This run uses the IHP SG13G2 PDK with a modified .lib file. The gates' delay, capacitance and power values were changed, so the results differ from those of the original IHP SG13G2. The other PDK files (.lef, .gds, wire RC) are unchanged.

### config.mk
export PLATFORM = ihp-sg13g2
export DESIGN_NAME = alu_control_unit
export DESIGN_NICKNAME = d
export VERILOG_FILES = /design/src/rtl/alu_control_unit.sv
export SDC_FILE = /design/constraint.sdc
export NUM_CORES = 1
export LEC_CHECK = 0
export ABC_AREA = 1
export BUFFER_PORTS_ARGS = -buffer_cell sg13g2_buf_2
export CAP_MARGIN = 20
export CORE_UTILIZATION = 45
export CTS_CLUSTER_DIAMETER = 60
export DETAILED_ROUTE_END_ITERATION = 10
export GPL_TIMING_DRIVEN = 0
export LIB_FILES = /design/modified/sg13g2_stdcell_typ_1p20V_25C.lib
export PLACE_DENSITY = 0.86
export SETUP_SLACK_MARGIN = 0.02
export SLEW_MARGIN = 40
export SYNTH_ARGS = -nofsm -noshare
export SYNTH_HDL_FRONTEND = slang
export SYNTH_SLANG_ARGS = --single-unit
export TNS_END_PERCENT = 10
### constraint.sdc
create_clock -name CLK -period 1.05 [get_ports CLK]
set_input_delay 0.315 -clock CLK [delete_from_list [all_inputs] [get_ports CLK]]
set_output_delay 0.315 -clock CLK [all_outputs]
set_load 0.1 [all_outputs]
### src/rtl/alu_control_unit.sv
// Multi-cycle decoder/sequencer driving the 8-bit ALU and register file.
// Optional feature: define ALU_CTRL_ILLEGAL_TRAP_EN to halt on illegal opcodes.
module alu_control_unit #(
    parameter int unsigned ADD_CYCLES   = 2,
    parameter int unsigned LOGIC_CYCLES = 1
) (
    input  logic        CLK,
    input  logic        RESET,
    input  logic [31:0] INSTRUCTION,
    input  logic        INSTR_VALID,
    output logic        INSTR_READY,
    output logic [2:0]  ALUOP,
    output logic        IMM_SEL,
    output logic        NEG_SEL,
    output logic [7:0]  IMMEDIATE,
    output logic [2:0]  READREG1,
    output logic [2:0]  READREG2,
    output logic [2:0]  WRITEREG,
    output logic        WRITE_EN,
    output logic        BUSY,
    output logic        ILLEGAL
);

    localparam int unsigned CNT_W = 3;
    localparam int unsigned OP_W  = 8;

    localparam logic [OP_W-1:0] OP_LOADI = 8'h00;
    localparam logic [OP_W-1:0] OP_MOV   = 8'h01;
    localparam logic [OP_W-1:0] OP_ADD   = 8'h02;
    localparam logic [OP_W-1:0] OP_SUB   = 8'h03;
    localparam logic [OP_W-1:0] OP_AND   = 8'h04;
    localparam logic [OP_W-1:0] OP_OR    = 8'h05;

`ifdef ALU_CTRL_ILLEGAL_TRAP_EN
    typedef enum logic [2:0] {IDLE, DECODE, EXEC, WB, HALT} state_t;
`else
    typedef enum logic [1:0] {IDLE, DECODE, EXEC, WB} state_t;
`endif

    state_t           state, next_state;
    logic [CNT_W-1:0] cnt, cnt_next;
    logic [OP_W-1:0]  opcode_q;
    logic             accept;
    logic             op_illegal_q;
    logic             op_arith_q;
    logic             new_illegal;

    // Address fields only use their low 3 bits; the rest is deliberately dropped.
    logic unused_addr_bits;
    assign unused_addr_bits = ^{INSTRUCTION[23:19], INSTRUCTION[15:11]};

    function automatic logic is_illegal(input logic [OP_W-1:0] op);
        return op > OP_OR;
    endfunction

    function automatic logic [2:0] aluop_of(input logic [OP_W-1:0] op);
        case (op)
            OP_ADD, OP_SUB: aluop_of = 3'b001;
            OP_AND:         aluop_of = 3'b010;
            OP_OR:          aluop_of = 3'b011;
            default:        aluop_of = 3'b000;
        endcase
    endfunction

    assign op_illegal_q = is_illegal(opcode_q);
    assign op_arith_q   = (opcode_q == OP_ADD) || (opcode_q == OP_SUB);
    assign new_illegal  = accept && is_illegal(INSTRUCTION[31:24]);

    // State and execute counter register.
    always_ff @(posedge CLK) begin
        if (RESET) begin
            state <= IDLE;
            cnt   <= '0;
        end else begin
            state <= next_state;
            cnt   <= cnt_next;
        end
    end

    // Next-state logic.
    always_comb begin
        next_state = state;
        cnt_next   = cnt;
        accept     = 1'b0;
        case (state)
            IDLE: begin
                if (INSTR_VALID && INSTR_READY) begin
                    accept     = 1'b1;
                    next_state = DECODE;
                end
            end
            DECODE: begin
                if (op_illegal_q) begin
`ifdef ALU_CTRL_ILLEGAL_TRAP_EN
                    next_state = HALT;
`else
                    next_state = IDLE;
`endif
                end else begin
                    next_state = EXEC;
                    cnt_next   = op_arith_q ? CNT_W'(ADD_CYCLES - 1) : CNT_W'(LOGIC_CYCLES - 1);
                end
            end
            EXEC: begin
                if (cnt == '0) begin
                    next_state = WB;
                end else begin
                    cnt_next = cnt - CNT_W'(1);
                end
            end
            WB:      next_state = IDLE;
`ifdef ALU_CTRL_ILLEGAL_TRAP_EN
            HALT:    next_state = HALT;
`endif
            default: next_state = IDLE;
        endcase
    end

    // Registered outputs; decoded fields load only on the edge that enters DECODE.
    always_ff @(posedge CLK) begin
        if (RESET) begin
            INSTR_READY <= 1'b0;
            BUSY        <= 1'b0;
            WRITE_EN    <= 1'b0;
            ILLEGAL     <= 1'b0;
            opcode_q    <= '0;
            ALUOP       <= 3'b000;
            IMM_SEL     <= 1'b0;
            NEG_SEL     <= 1'b0;
            IMMEDIATE   <= '0;
            READREG1    <= '0;
            READREG2    <= '0;
            WRITEREG    <= '0;
        end else begin
            INSTR_READY <= (next_state == IDLE);
            BUSY        <= (next_state != IDLE);
            WRITE_EN    <= (next_state == WB);
`ifdef ALU_CTRL_ILLEGAL_TRAP_EN
            ILLEGAL     <= ILLEGAL | new_illegal;
`else
            ILLEGAL     <= new_illegal;
`endif
            if (accept) begin
                opcode_q  <= INSTRUCTION[31:24];
                ALUOP     <= aluop_of(INSTRUCTION[31:24]);
                IMM_SEL   <= (INSTRUCTION[31:24] == OP_LOADI);
                NEG_SEL   <= (INSTRUCTION[31:24] == OP_SUB);
                IMMEDIATE <= INSTRUCTION[7:0];
                READREG1  <= INSTRUCTION[10:8];
                READREG2  <= INSTRUCTION[2:0];
                WRITEREG  <= INSTRUCTION[18:16];
            end
        end
    end

endmodule
### ihp-sg13g2_excerpts/config.mk
# Excerpt of ihp-sg13g2/config.mk
# A value set with ?= is a default, which the design's own settings replace.
export DONT_USE_CELLS += \
sg13g2_lgcp_1 \
sg13g2_sighold \
sg13g2_slgcp_1 \
sg13g2_dfrbp_2
export MIN_ROUTING_LAYER    ?= Metal2
export MAX_ROUTING_LAYER    ?= Metal5
### ihp-sg13g2_excerpts/tech.lef
# Excerpt of ihp-sg13g2/lef/sg13g2_tech.lef
LAYER Metal2
  TYPE ROUTING ;
  DIRECTION VERTICAL ;
  PITCH 0.48 ;
  WIDTH 0.20 ;
END Metal2
LAYER Metal3
  TYPE ROUTING ;
  DIRECTION HORIZONTAL ;
  PITCH 0.42 ;
  WIDTH 0.20 ;
END Metal3
LAYER Metal4
  TYPE ROUTING ;
  DIRECTION VERTICAL ;
  PITCH 0.48 ;
  WIDTH 0.20 ;
END Metal4
LAYER Metal5
  TYPE ROUTING ;
  DIRECTION HORIZONTAL ;
  PITCH 0.42 ;
  WIDTH 0.20 ;
END Metal5
# Excerpt of ihp-sg13g2/lef/sg13g2_stdcell.lef
SITE CoreSite
  CLASS CORE ;
  SIZE 0.48 BY 3.78 ;
END CoreSite
### ihp-sg13g2_excerpts/setRC.tcl
# Excerpt of ihp-sg13g2/setRC.tcl
# Resistance in kohm and capacitance in pF, per um of wire. Final timing uses extracted values instead.
set_layer_rc -layer Metal2 -resistance 2.53519E-03 -capacitance 1.69121E-04
set_layer_rc -layer Metal3 -resistance 1.54329E-03 -capacitance 1.82832E-04
set_layer_rc -layer Metal4 -resistance 6.31424E-04 -capacitance 1.66454E-04
set_layer_rc -layer Metal5 -resistance 6.84051E-04 -capacitance 8.57431E-05
set_wire_rc -signal -resistance 2.07259E-03 -capacitance 1.73072E-04
set_wire_rc -clock -resistance 2.48603E-03 -capacitance 1.44812E-04
### ihp-sg13g2_excerpts/modified/cells.lib
/* Modified .lib (not the original IHP SG13G2 values) */
/* Excerpt of the modified library that the flow read. It holds, for a selection of cell families,
   the type with the most instances after synthesis (run 1). It also covers part of the worst setup
   path after layout (run 1). Some of that path's arcs have their delay table, with only the index
   points near the path's slews and loads. The other tables are samples, cut to their first index
   points. Everything else is left out. */
/* /design/modified/sg13g2_stdcell_typ_1p20V_25C.lib (modified) */
library (sg13g2_stdcell_typ_1p20V_25C) {
  delay_model : table_lookup;
  capacitive_load_unit (1,pf);
  leakage_power_unit : "1pW";
  time_unit : "1ns";
  voltage_unit : "1V";
  nom_voltage : 1.2;
  power_lut_template (POWER_7x7ds1) {
    variable_1 : input_transition_time;
    variable_2 : total_output_net_capacitance;
  }
  lu_table_template (TIMING_DELAY_7x7ds1) {
    variable_1 : input_net_transition;
    variable_2 : total_output_net_capacitance;
  }
  power_lut_template (passive_POWER_7x1ds1) {
    variable_1 : input_transition_time;
  }
  cell (sg13g2_a21oi_1) {
    area : 9.072;
    cell_leakage_power : 107.608;
    pin (Y) {
      direction : "output";
      function : "!((A1*A2)+B1)";
      max_capacitance : 0.3;
      timing () {
        related_pin : "A1";
        timing_sense : negative_unate;
        timing_type : combinational;
        cell_rise (TIMING_DELAY_7x7ds1) {
          index_1 ("0.0186, 0.0966");
          index_2 ("0.001, 0.0234, 0.039");
          values ( \
            "0.0337753, 0.128666, 0.19349", \
            "0.0523064, 0.152037, 0.217166" \
          );
        }
      }
    }
    pin (A1) {
      direction : "input";
      capacitance : 0.00349615;
    }
    pin (A2) {
      direction : "input";
      capacitance : 0.00353741;
    }
    pin (B1) {
      direction : "input";
      capacitance : 0.00333882;
    }
  }
  cell (sg13g2_and2_1) {
    area : 9.072;
    cell_leakage_power : 85.3182;
    pin (X) {
      direction : "output";
      function : "(A*B)";
      max_capacitance : 0.3;
      timing () {
        related_pin : "A";
        timing_sense : positive_unate;
        timing_type : combinational;
        cell_rise (TIMING_DELAY_7x7ds1) {
          index_1 ("0.0186, 0.0966, 0.174");
          index_2 ("0.001, 0.0234, 0.039");
          values ( \
            "0.0417674, 0.0851017, 0.112635", \
            "0.0620469, 0.105994, 0.133479", \
            "0.0753549, 0.119823, 0.14745" \
          );
        }
      }
    }
    pin (A) {
      direction : "input";
      capacitance : 0.00241543;
    }
    pin (B) {
      direction : "input";
      capacitance : 0.00240931;
    }
  }
  cell (sg13g2_buf_1) {
    area : 7.2576;
    pin (X) {
      direction : "output";
      function : "A";
      max_capacitance : 0.3;
      timing () {
        related_pin : "A";
        timing_sense : positive_unate;
        timing_type : combinational;
        cell_fall (TIMING_DELAY_7x7ds1) {
          index_1 ("0.0186, 0.0966, 0.174");
          index_2 ("0.0234, 0.039, 0.0648");
          values ( \
            "0.0690502, 0.0913754, 0.128108", \
            "0.090967, 0.113334, 0.150096", \
            "0.104617, 0.127054, 0.163914" \
          );
        }
      }
    }
    pin (A) {
      direction : "input";
      capacitance : 0.00203705;
    }
  }
  cell (sg13g2_buf_2) {
    area : 9.072;
    pin (X) {
      direction : "output";
      function : "A";
      max_capacitance : 0.6;
      timing () {
        related_pin : "A";
        timing_sense : positive_unate;
        timing_type : combinational;
        cell_fall (TIMING_DELAY_7x7ds1) {
          index_1 ("0.0186, 0.0966");
          index_2 ("0.001, 0.0468");
          values ( \
            "0.0390705, 0.0784435", \
            "0.0622904, 0.102495" \
          );
        }
      }
    }
    pin (A) {
      direction : "input";
      capacitance : 0.00235733;
    }
  }
  cell (sg13g2_buf_8) {
    area : 23.5872;
    cell_leakage_power : 380.98;
    pin (X) {
      direction : "output";
      function : "A";
      max_capacitance : 2.4;
      timing () {
        related_pin : "A";
        timing_sense : positive_unate;
        timing_type : combinational;
        cell_fall (TIMING_DELAY_7x7ds1) {
          index_1 ("0.0966, 0.174");
          index_2 ("0.001, 0.1872");
          values ( \
            "0.0641267, 0.106849", \
            "0.0799597, 0.124067" \
          );
        }
      }
    }
    pin (A) {
      direction : "input";
      capacitance : 0.0077092;
    }
  }
  cell (sg13g2_dfrbpq_1) {
    area : 48.9888;
    cell_leakage_power : 306.31;
    pin (Q) {
      direction : "output";
      function : "IQ";
      max_capacitance : 0.3;
      timing () {
        related_pin : "CLK";
        timing_sense : non_unate;
        timing_type : rising_edge;
        cell_rise (TIMING_DELAY_7x7ds1) {
          index_1 ("0.0186, 0.0966, 0.174");
          index_2 ("0.001, 0.0234, 0.039");
          values ( \
            "0.156312, 0.221556, 0.264872", \
            "0.193883, 0.259702, 0.303134", \
            "0.219552, 0.28525, 0.328671" \
          );
        }
      }
    }
    pin (CLK) {
      direction : "input";
      capacitance : 0.0026035;
      internal_power () {
        rise_power (passive_POWER_7x1ds1) {
          index_1 ("0.0186, 0.0966");
          values ( \
            "0.0133666, 0.0128992" \
          );
        }
      }
    }
    pin (D) {
      direction : "input";
      capacitance : 0.00133444;
    }
    pin (RESET_B) {
      direction : "input";
      capacitance : 0.00478146;
    }
    ff (IQ,IQN) {
      clear : "RESET_B'";
      clocked_on : "CLK";
      next_state : "D";
    }
  }
  cell (sg13g2_inv_1) {
    area : 5.4432;
    cell_leakage_power : 35.9118;
    pin (Y) {
      direction : "output";
      function : "!(A)";
      max_capacitance : 0.3;
      timing () {
        related_pin : "A";
        timing_sense : negative_unate;
        timing_type : combinational;
        cell_rise (TIMING_DELAY_7x7ds1) {
          index_1 ("0.0966, 0.174");
          index_2 ("0.001, 0.0234");
          values ( \
            "0.0246967, 0.078975", \
            "0.0306648, 0.0998386" \
          );
        }
      }
    }
    pin (A) {
      direction : "input";
      capacitance : 0.00312552;
    }
  }
  cell (sg13g2_nand2_1) {
    area : 7.2576;
    cell_leakage_power : 65.8089;
    pin (Y) {
      direction : "output";
      function : "!(A*B)";
      max_capacitance : 0.3;
      internal_power () {
        related_pin : "B";
        rise_power (POWER_7x7ds1) {
          index_1 ("0.0186, 0.0966");
          index_2 ("0.001, 0.0234, 0.039");
          values ( \
            "0.00153452, 0.00165058, 0.00163117", \
            "0.00141451, 0.0015435, 0.00154758" \
          );
        }
      }
    }
    pin (A) {
      direction : "input";
      capacitance : 0.00251076;
    }
    pin (B) {
      direction : "input";
      capacitance : 0.00259096;
    }
  }
  cell (sg13g2_nand2_2) {
    area : 10.8864;
    pin (Y) {
      direction : "output";
      function : "!(A*B)";
      max_capacitance : 0.6;
      timing () {
        related_pin : "B";
        timing_sense : negative_unate;
        timing_type : combinational;
        cell_fall (TIMING_DELAY_7x7ds1) {
          index_1 ("0.0186, 0.0966");
          index_2 ("0.001, 0.0468");
          values ( \
            "0.0305212, 0.121198", \
            "0.0521935, 0.154839" \
          );
        }
      }
    }
    pin (A) {
      direction : "input";
      capacitance : 0.00486471;
    }
    pin (B) {
      direction : "input";
      capacitance : 0.00497042;
    }
  }
  cell (sg13g2_nor2_1) {
    area : 7.2576;
    cell_leakage_power : 62.1926;
    pin (Y) {
      direction : "output";
      function : "!(A+B)";
      max_capacitance : 0.3;
      timing () {
        related_pin : "A";
        timing_sense : negative_unate;
        timing_type : combinational;
        cell_rise (TIMING_DELAY_7x7ds1) {
          index_1 ("0.0186, 0.0966, 0.174");
          index_2 ("0.001, 0.0234");
          values ( \
            "0.0302025, 0.1245", \
            "0.0472396, 0.146909", \
            "0.056497, 0.166461" \
          );
        }
      }
    }
    pin (A) {
      direction : "input";
      capacitance : 0.00367922;
    }
    pin (B) {
      direction : "input";
      capacitance : 0.00353206;
    }
  }
  cell (sg13g2_o21ai_1) {
    area : 9.072;
    cell_leakage_power : 79.7832;
    pin (Y) {
      direction : "output";
      function : "!((A1+A2)*B1)";
      max_capacitance : 0.3;
      timing () {
        related_pin : "A2";
        timing_sense : negative_unate;
        timing_type : combinational;
        cell_rise (TIMING_DELAY_7x7ds1) {
          index_1 ("0.0966, 0.174");
          index_2 ("0.001, 0.0234");
          values ( \
            "0.0861395, 0.246952", \
            "0.106371, 0.281059" \
          );
        }
      }
      internal_power () {
        related_pin : "B1";
        rise_power (POWER_7x7ds1) {
          index_1 ("0.0186, 0.0966");
          index_2 ("0.001, 0.0234, 0.039");
          values ( \
            "0.00253743, 0.0033069, 0.00329548", \
            "0.00230764, 0.00295326, 0.00301165" \
          );
        }
      }
    }
    pin (A1) {
      direction : "input";
      capacitance : 0.0043493;
    }
    pin (A2) {
      direction : "input";
      capacitance : 0.00430937;
    }
    pin (B1) {
      direction : "input";
      capacitance : 0.00414042;
    }
  }
  cell (sg13g2_tiehi) {
    area : 7.2576;
    cell_leakage_power : 40.0656;
    pin (L_HI) {
      direction : "output";
      function : "1";
    }
  }
}
(results with the modified .lib)
Cells and area after synthesis (run 1), for the excerpt's cell types
{"lib_cell": "nand2_1", "n": 36, "area_um2": 261.3}
{"lib_cell": "dfrbpq_1", "n": 34, "area_um2": 1665.6}
{"lib_cell": "inv_1", "n": 26, "area_um2": 141.5}
{"lib_cell": "o21ai_1", "n": 21, "area_um2": 190.5}
{"lib_cell": "nor2_1", "n": 15, "area_um2": 108.9}
{"lib_cell": "a21oi_1", "n": 5, "area_um2": 45.4}
{"lib_cell": "buf_8", "n": 4, "area_um2": 94.3}
{"lib_cell": "and2_1", "n": 4, "area_um2": 36.3}
{"lib_cell": "buf_1", "n": 4, "area_um2": 29.0}
{"lib_cell": "nand2_2", "n": 1, "area_um2": 10.9}
{"lib_cell": "buf_2", "n": 1, "area_um2": 9.1}
{"lib_cell": "tiehi", "n": 1, "area_um2": 7.3}
{"lib_cell": "other types (11)", "n": 27, "area_um2": 288.5}
{"lib_cell": "all cells", "n": 179, "area_um2": 2888.5}

Worst setup path after layout (run 1), arc by arc
Extracted parasitics: loads include the wires, and delays are computed at the effective capacitance, not at the whole load.
{"block": "layout_launch", "path_type": "input -> register", "input_arrival_ns": 0.3150}
{"lib_cell": "buf_2", "arc": "A->X", "edge_in_out": "fall->fall", "wire_delay_in_ns": 0.0000, "input_slew_ns": 0.0001, "output_load_pF": 0.0134, "arc_delay_ns": 0.0441}
{"lib_cell": "buf_1", "arc": "A->X", "edge_in_out": "fall->fall", "wire_delay_in_ns": 0.0002, "input_slew_ns": 0.0205, "output_load_pF": 0.0493, "arc_delay_ns": 0.1063}
{"lib_cell": "inv_1", "arc": "A->Y", "edge_in_out": "fall->rise", "wire_delay_in_ns": 0.0003, "input_slew_ns": 0.1003, "output_load_pF": 0.0148, "arc_delay_ns": 0.0587}
{"lib_cell": "nand2_2", "arc": "B->Y", "edge_in_out": "rise->fall", "wire_delay_in_ns": 0.0000, "input_slew_ns": 0.0499, "output_load_pF": 0.0340, "arc_delay_ns": 0.1078}
{"lib_cell": "buf_8", "arc": "A->X", "edge_in_out": "fall->fall", "wire_delay_in_ns": 0.0002, "input_slew_ns": 0.1017, "output_load_pF": 0.0202, "arc_delay_ns": 0.0695}
{"lib_cell": "buf_1", "arc": "A->X", "edge_in_out": "fall->fall", "wire_delay_in_ns": 0.0001, "input_slew_ns": 0.0165, "output_load_pF": 0.0494, "arc_delay_ns": 0.1050}
{"lib_cell": "o21ai_1", "arc": "A2->Y", "edge_in_out": "fall->rise", "wire_delay_in_ns": 0.0010, "input_slew_ns": 0.1007, "output_load_pF": 0.0047, "arc_delay_ns": 0.1140}
{"block": "layout_capture", "t_arrival_ns": 0.9224, "required_ns": 1.0444, "setup_slack_ns": 0.1219}

(results with the modified .lib)
==> impl_metrics.toml, run 1 <==
[status]
outcome = "complete, no violations"

[cts]
cts.root.buffer_cell = "buf_4"
clock_latency_ps = 130
cts_tree = "built"
holdBufCountCts = 0
cts_buffers = 9
path_clk_slew_ps = 20
cts_max_level = 3
clockBufferDepth = 2
cts.sinks = 34
cts_resized = 0
postCtsSetupBuffers = 0

[worst_setup_path]
cp.depth = 7
crit_slowest_cell = "buf_1"
timing.critical_path.max_delay_family = "buffers and inverters"
critPathKind = "in -> reg"
critPathMostFrequentCell = "buf_1"
critPathMaxStageDelay_ps = 110
path_cells = "buf_2 > buf_1 > inv_1 > nand2_2 > buf_8 > buf_1 > o21ai_1"
timing.critical_path.buf_inv = 5
r2r_cells = 7
critPathArrivalTime_ps = 920
required_ps = 1040
critPathLaunchType = "input pin"
cp-end-kind = "flop"
cp_max_fo = 8

[sta]
slew_headroom_pct = 94.3
setup_violations = 0
min_period_over_period_pct = 88.4
finalHoldViolations = 0
slew_viol_final = 0
drv_fanout = 0
period_needed_ps = 928
tightest_slew_ps = 144
fmax_mhz = 1080
rsz0062_at_grt = "no"
finClkSkew_ps = 2.97
setup_tns_ps = 0

[finish]
fillers = 320
fin_nets = 311
fin_cells = 280
drive_gt1_share_pct = 26.4
insertedDiodeCount = 0
area_delta_synth_final_pct = 30.5
finish.utilization_pct = 62.6

[floorplan]
fp.coreArea_sq_um = 6020
initial_core_util_pct = 48.0
ioPinCount = 61
tap_cells = 0
die_x_um = 115
dieHeight_um = 115
rows = 20
dieArea_sq_um = 13300

[min_path]
whs_path_depth = 2
hp-class = "reg -> reg"

[power_and_ir_drop]
pwr-share-comb_pct = 16.6
irDropWorstVdd_v = 0.0102
p_seq_share_pct = 63.4
pwr-share-clk_pct = 20.1
switchingPower_mw = 0.745
p_int_mw = 2.91
p_leak_nw = 107
power_mw = 3.65
sw_frac_of_total_pct = 20.4
power_density_nw_per_um2 = 969

[global_routing]
antenna_found_initial = 0
grt_pass1_wl_mm = 8.96
gr-total-overflow = 0
grtUsageTotal_pct = 6.41
grt_pass1_vias = 1392
grt_max_degree = 9

[synth]
synth_comb_area_leader = "simple AND/OR/NAND/NOR gates"
yosysWarnings = 1
synth_seq_cells = 34
synth_most_common_cell = "nand2_1"
syn_area_sq_um = 2890
synth_area_leader_cell = "dfrbpq_1"
yosys-top-cells-area = "dfrbpq_1 58%, nand2_1 9.0%, o21ai_1 6.6%, inv_1 4.9%, nor2_1 3.8%"
synth_common_cells = "36 x nand2_1, 34 x dfrbpq_1, 26 x inv_1"
synth_simple_gate_area_share_pct = 23.2
synthMuxAreaShare_pct = 0
synthCells = 179
synth_ff_type = "dfrbpq_1"
synth_xor_area_share_pct = 0
syn_avg_cell_area_sq_um = 16.1
ys_seq_area_share_pct = 57.7
synth-compound-area-share_pct = 8.61
synth_top_area_share_pct = 57.7
synth.distinct_cells = 23

[route]
drtIter0Drc = 129
ant_nets = 0
vias_per_cell = 4.77
totalWireLength_mm = 5.78
firstDrtPassIters = 4
vias = 1335
wire_per_inst_um = 20.6
drcViolationCount = 0

[placed_design]
place.gp.congestion = 0.477
hpwl_mm = 4.72
dp_cells = 265
io_buffers = 48

[flow_run]
cap_violations = 0
[final timing paths]
kind                                    end                start  slack (ps)
hold reg to reg         cnt[2]$_SDFFE_PP0P_  cnt[2]$_SDFFE_PP0P_         270
hold / removal          cnt[2]$_SDFFE_PP0P_  cnt[2]$_SDFFE_PP0P_         270
setup / recovery  IMMEDIATE[1]$_SDFFE_PP0P_                RESET         120
setup reg to reg  IMMEDIATE[1]$_SDFFE_PP0P_  state[0]$_SDFF_PP0_         180
[per-layer routing]
layer,GRT usage [%],part of all wire (%),vias to the layer above,wire [um]
Metal2,17.2,55,562,3160
Metal4,0,3.1,0,178
Metal1,-,-,742,-
Metal3,9.39,42,31,2440
Metal5,0,0,-,0
[tightest hold or removal path: stages (launching register included)]
cell and delay [ps]:
dfrbpq_1 180, nand2_1 40, nor2_1 20
[stage by stage]
stage / setup WS, ps / cell area (sq um) / hold slack (ps)
after floorplan: 19.9 / 3130 / 248
after global placement: 175 / 3570 / 259
after detailed placement: -16.2 / 3600 / 262
after CTS: 115 / 3770 / 269
after global routing: 59.3 / 3770 / 270
final: 122 / 3770 / 272
[area by class of cell]
cell class / count / area, sq um / area share [%]
buffer: 10 / 147 / 3.90
clock buffer: 10 / 140 / 3.71
clock inverter: 5 / 27.2 / 0.722
inverter: 26 / 142 / 3.76
multi-input combinational: 107 / 920 / 24.4
sequential: 34 / 1670 / 44.2
tie: 35 / 254 / 6.74
timing repair buffer: 53 / 472 / 12.5
[cell families (layout without fill, tap and decap cells)]
| logic type | Yosys count | in the layout |
|---|---|---|
| and+or+nand+nor | 80 | 80 |
| buffers and inverters | 36 | 104 |
| DFF | 34 | 34 |
| AOI/OAI and AO/OA | 27 | 27 |
| other | 2 | 35 |
[placed cells by master (no fill, tap or decap), drive strengths merged]
cell    netlist  final
dfrbpq       34     34
nor2b         5      5
nor3         11     11
nand3         3      3
nand2        37     37
a21oi         5      5
tiehi         1     34
o21ai        21     21
and2          4      4
a21o          1      1
nand2b        2      2
buf          10     73
inv          26     31
tielo         1      1
nor2         18     18
[flip-flops by register name (all words and copies together) (netlist names), 2 cells and up]
| signal | count |
|---|---|
| WRITEREG | 3 |
| IMMEDIATE | 8 |
| ALUOP | 2 |
| cnt | 3 |
| READREG1 | 3 |
| state | 2 |
| opcode_q | 7 |
[power groups by stage]
stage / combinational, mW / clock (mW) / sequential, mW
final: 0.605 / 0.732 / 2.31
after global placement: 0.578 / 0 / 2.32
after global routing: 0.643 / 0.804 / 2.32
after floorplan: 0.263 / 0 / 2.51
after CTS: 0.605 / 0.749 / 2.31
after detailed placement: 0.602 / 0 / 2.33
Power figures use the tool's default switching activity.
==> run 2, diff against run 1 <==
CORE_MARGIN = 24   (was not set)
(results with the modified .lib)
==> impl_metrics.toml, run 2 (synthesis results as in run 1) <==
[floorplan]
initial_core_util_pct = 48.0
tap_cells = 0
ioPinCount = 61
dieHeight_um = 128
dieArea_sq_um = 16400
fp.coreArea_sq_um = 6020
rows = 20
die_x_um = 128

[route]
wl_metal3_mm = 2.68
vias_per_cell = 4.81
firstDrtPassIters = 4
totalWireLength_mm = 5.87
wire_per_inst_um = 21.0
wl_metal2_mm = 2.99
route.metal4.wl_um = 202
vias = 1348
ant_nets = 0
drtIter0Drc = 52
drcViolationCount = 0

[finish]
final_cell_mix = "50 x buf_2, 36 x nand2_1, 34 x tiehi, 33 x dfrbpq_1, 31 x inv_1"
final_common_cell = "buf_2"
largest_reg_flops = 8
drive_gt1_share_pct = 26.4
fin_nets = 311
reg.largest.list = "IMMEDIATE: 8 flops, opcode_q: 7 flops"
fin_area_sq_um = 3770
area_delta_synth_final_pct = 30.5
insertedDiodeCount = 0
largest-register = "IMMEDIATE"
fillers = 327

[cts]
cts_buffers = 9
cts.root.buffer_cell = "buf_4"
cts.sinks = 34
holdBufCountCts = 0
cts_max_level = 3
postCtsSetupBuffers = 0
clock_latency_ps = 130
clockBufferDepth = 2
path_clk_slew_ps = 30
cts_tree = "built"
cts_resized = 0

[status]
outcome = "complete, no violations"

[power_and_ir_drop]
irDropWorstVdd_v = 0.00461
power_density_nw_per_um2 = 966
p_leak_nw = 108

[flow_run]
cap_violations = 0

[worst_setup_path]
crit_slowest_cell = "o21ai_1"
critPathMostFrequentCell = "buf_1"
timing.critical_path.max_delay_family = "buffers and inverters"
critPathLaunchType = "input pin"
timing.critical_path.buf_inv = 5
critPathMaxStageDelay_ps = 140
r2r_slack_ps = 140
path_cells = "buf_2 > buf_1 > inv_1 > nand2_2 > buf_8 > buf_1 > o21ai_1"
critPathArrivalTime_ps = 960
cp_max_fo = 8
critPathKind = "in -> reg"
required_ps = 1030
cp-end-kind = "flop"

[min_path]
hp-class = "reg -> reg"

[sta]
finClkSkew_ps = 2.41
slew_viol_final = 0
fmax_mhz = 1030
finalHoldViolations = 0
tightest_slew_ps = 141
setup_violations = 0
slew_headroom_pct = 94.4
period_needed_ps = 973
holdWs_ps = 267
min_period_over_period_pct = 92.7
rsz0062_at_grt = "no"
drv_fanout = 0

[global_routing]
grt_pass1_vias = 1399
antenna_found_initial = 0
gr-total-overflow = 0
grtUsageTotal_pct = 5.35
grt_pass1_wl_mm = 9.19
grt_max_degree = 9

[placed_design]
io_buffers = 48
placed_area_sq_um = 3600
place.gp.congestion = 0.539
hpwl_mm = 4.84
==> run 2: cell counts in the layout (fill, tap and decap cells not counted) <==
No cell type changed its count.
==> run 2: layer usage <==
layer / vias up / part of all wire (%) / global-route usage, %
Metal1: 742 / - / -
Metal2: 577 / 51 / 13.3
Metal3: 29 / 46 / 8.29
Metal4: 0 / 3.4 / 0.432
Metal5: - / 0 / 0
==> run 2: where the power goes <==
part	switching [mW]	internal, mW
logic	0.407	0.193
clock network	0.296	0.431
registers	0.0326	2.28
==> run 2: through the flow <==
stage / utilization (%) / total power [mW] / TNS [ps] / setup slack [ps] / cells
6_report: 62.6 / 3.64 / 0 / 76.9 / 280
4_1_cts: 62.6 / 3.66 / 0 / 88.5 / 280
3_3_place_gp: 59.2 / 2.90 / 0 / 175 / 260
5_1_grt: 62.6 / 3.77 / 0 / 20.9 / 280
2_1_floorplan: - / 2.78 / 0 / 19.9 / 212
3_5_place_dp: 59.8 / 2.93 / -197 / -51.1 / 265
==> run 2: area by class of cell <==
| class | count | area (sq um) | share of cell area, % |
|---|---|---|---|
| clock buffer | 10 | 140 | 3.71 |
| sequential | 34 | 1670 | 44.2 |
| tie | 35 | 254 | 6.74 |
| buffer | 10 | 147 | 3.90 |
| inverter | 26 | 142 | 3.76 |
| clock inverter | 5 | 27.2 | 0.722 |
| multi-input combinational | 107 | 920 | 24.4 |
| timing repair buffer | 53 | 472 | 12.5 |
==> run 2: path summary, 6_finish.rpt <==
path	cells after the start	end	start
max	7	IMMEDIATE[4]$_SDFFE_PP0P_	RESET
min	2	cnt[2]$_SDFFE_PP0P_	cnt[2]$_SDFFE_PP0P_
max reg2reg	7	IMMEDIATE[4]$_SDFFE_PP0P_	state[0]$_SDFF_PP0_
min reg2reg	2	cnt[2]$_SDFFE_PP0P_	cnt[2]$_SDFFE_PP0P_
==> run 2: worst register-to-register path, stage by stage (launching register included) <==
cell	delay [ps]
dfrbpq_1	210
nor2_2	30
nand3_1	30
buf_4	70
nand2_2	100
buf_8	70
buf_1	100
o21ai_1	150
==> run 3, diff against run 2 <==
CAP_MARGIN = not set   (was 20)
CELL_PAD_IN_SITES_DETAIL_PLACEMENT = 1   (was not set)
CELL_PAD_IN_SITES_GLOBAL_PLACEMENT = 1   (was not set)
CORE_UTILIZATION = 41   (was 45)
PLACE_DENSITY = 0.95   (was 0.86)
(results with the modified .lib)
==> impl_metrics.toml, run 3 (synthesis results as in run 1) <==
[cts]
cts_tree = "built"
clock_latency_ps = 130
cts_buffers = 9
cts.root.buffer_cell = "buf_4"
postCtsSetupBuffers = 0
cts.sinks = 34
cts_resized = 0
path_clk_slew_ps = 30
clockBufferDepth = 2
holdBufCountCts = 0
cts_max_level = 3

[route]
wire_per_inst_um = 22.8
vias = 1364
wl_metal3_mm = 2.79
totalWireLength_mm = 6.39
wl_metal2_mm = 3.50
route.metal4.wl_um = 109
vias_per_cell = 4.87
ant_nets = 0
firstDrtPassIters = 4
drtIter0Drc = 66
drcViolationCount = 0

[finish]
fin_cells = 280
drive_gt1_share_pct = 26.4
fin_area_sq_um = 3770
final_common_cell = "buf_2"
fin_nets = 311
largest_reg_flops = 8
final_cell_mix = "50 x buf_2, 36 x nand2_1, 34 x tiehi, 33 x dfrbpq_1, 31 x inv_1"
reg.largest.list = "IMMEDIATE: 8 flops, opcode_q: 7 flops"
area_delta_synth_final_pct = 30.5
insertedDiodeCount = 0
largest-register = "IMMEDIATE"

[sta]
period_needed_ps = 961
tightest_slew_ps = 145
rsz0062_at_grt = "no"
setup_violations = 0
slew_viol_final = 0
min_period_over_period_pct = 91.5
fmax_mhz = 1040
holdWs_ps = 271
slew_headroom_pct = 94.2
finalHoldViolations = 0
finClkSkew_ps = 4.58
drv_fanout = 0

[worst_setup_path]
critPathKind = "in -> reg"
critPathLaunchType = "input pin"
required_ps = 1040
critPathArrivalTime_ps = 950
cp-end-kind = "flop"
cp_max_fo = 8

[global_routing]
grt_max_degree = 9
grtUsageTotal_pct = 5.20
antenna_found_initial = 0
grt_pass1_vias = 1480
gr-total-overflow = 0
grt_pass1_wl_mm = 9.68

[placed_design]
place.gp.congestion = 0.527
hpwl_mm = 5.25
placed_area_sq_um = 3600
dp_cells = 265
io_buffers = 48

[min_path]
hp-class = "reg -> reg"

[floorplan]
fp.coreArea_sq_um = 6630
die_x_um = 132
ioPinCount = 61
rows = 21
initial_core_util_pct = 43.6
dieArea_sq_um = 17400
dieHeight_um = 132
tap_cells = 0

[power_and_ir_drop]
power_density_nw_per_um2 = 973
irDropWorstVdd_v = 0.00456
p_leak_nw = 110

[flow_run]
cap_violations = 0

[status]
outcome = "complete, no violations"
==> run 3: cell counts in the layout (fill, tap and decap cells not counted) <==
No cell type changed its count.
==> run 3: worst paths after layout <==
path | start | endpoint | slack, ps | cells after the start
hold / removal | cnt[2]$_SDFFE_PP0P_ | cnt[2]$_SDFFE_PP0P_ | 270 | 2
setup reg to reg | state[0]$_SDFF_PP0_ | READREG1[0]$_SDFFE_PP0P_ | 140 | 7
hold reg to reg | cnt[2]$_SDFFE_PP0P_ | cnt[2]$_SDFFE_PP0P_ | 270 | 2
setup / recovery | RESET | READREG1[0]$_SDFFE_PP0P_ | 90 | 7
==> run 3: worst max-delay path, cell delays in order <==
cell     delay, ps
buf_2           50
buf_1          100
inv_1           60
nand2_2        120
buf_8           70
buf_1          110
o21ai_1        130
==> run 3: area by class of cell <==
type | instances | area [sq um]
fill | 488 | 2860
buffer | 10 | 147
multi-input combinational | 107 | 920
clock inverter | 5 | 27.2
clock buffer | 10 | 140
inverter | 26 | 142
sequential | 34 | 1670
timing repair buffer | 53 | 472
tie | 35 | 254
==> run 3: per-layer routing <==
| metal | vias to the layer above | share of wire, % | track usage, % |
|---|---|---|---|
| Metal2 | 606 | 55 | 13.2 |
| Metal4 | 0 | 1.7 | 0.289 |
| Metal5 | - | 0 | 0 |
| Metal1 | 746 | - | - |
| Metal3 | 12 | 44 | 7.93 |
==> run 3: where the power goes <==
part	switching [mW]	internal [mW]
clock	0.317	0.432
combinational	0.411	0.193
sequential	0.0337	2.28
==> run 3: stage by stage <==
step	util (%)	setup WS (ps)	setup TNS (ps)	power, mW
4_1_cts	56.8	89.0	0	3.69
2_1_floorplan	-	19.9	0	2.78
3_5_place_dp	54.3	-37.5	-55.7	2.94
3_3_place_gp	53.8	170	0	2.91
6_report	56.8	89.4	0	3.67
5_1_grt	56.8	44.4	0	3.80
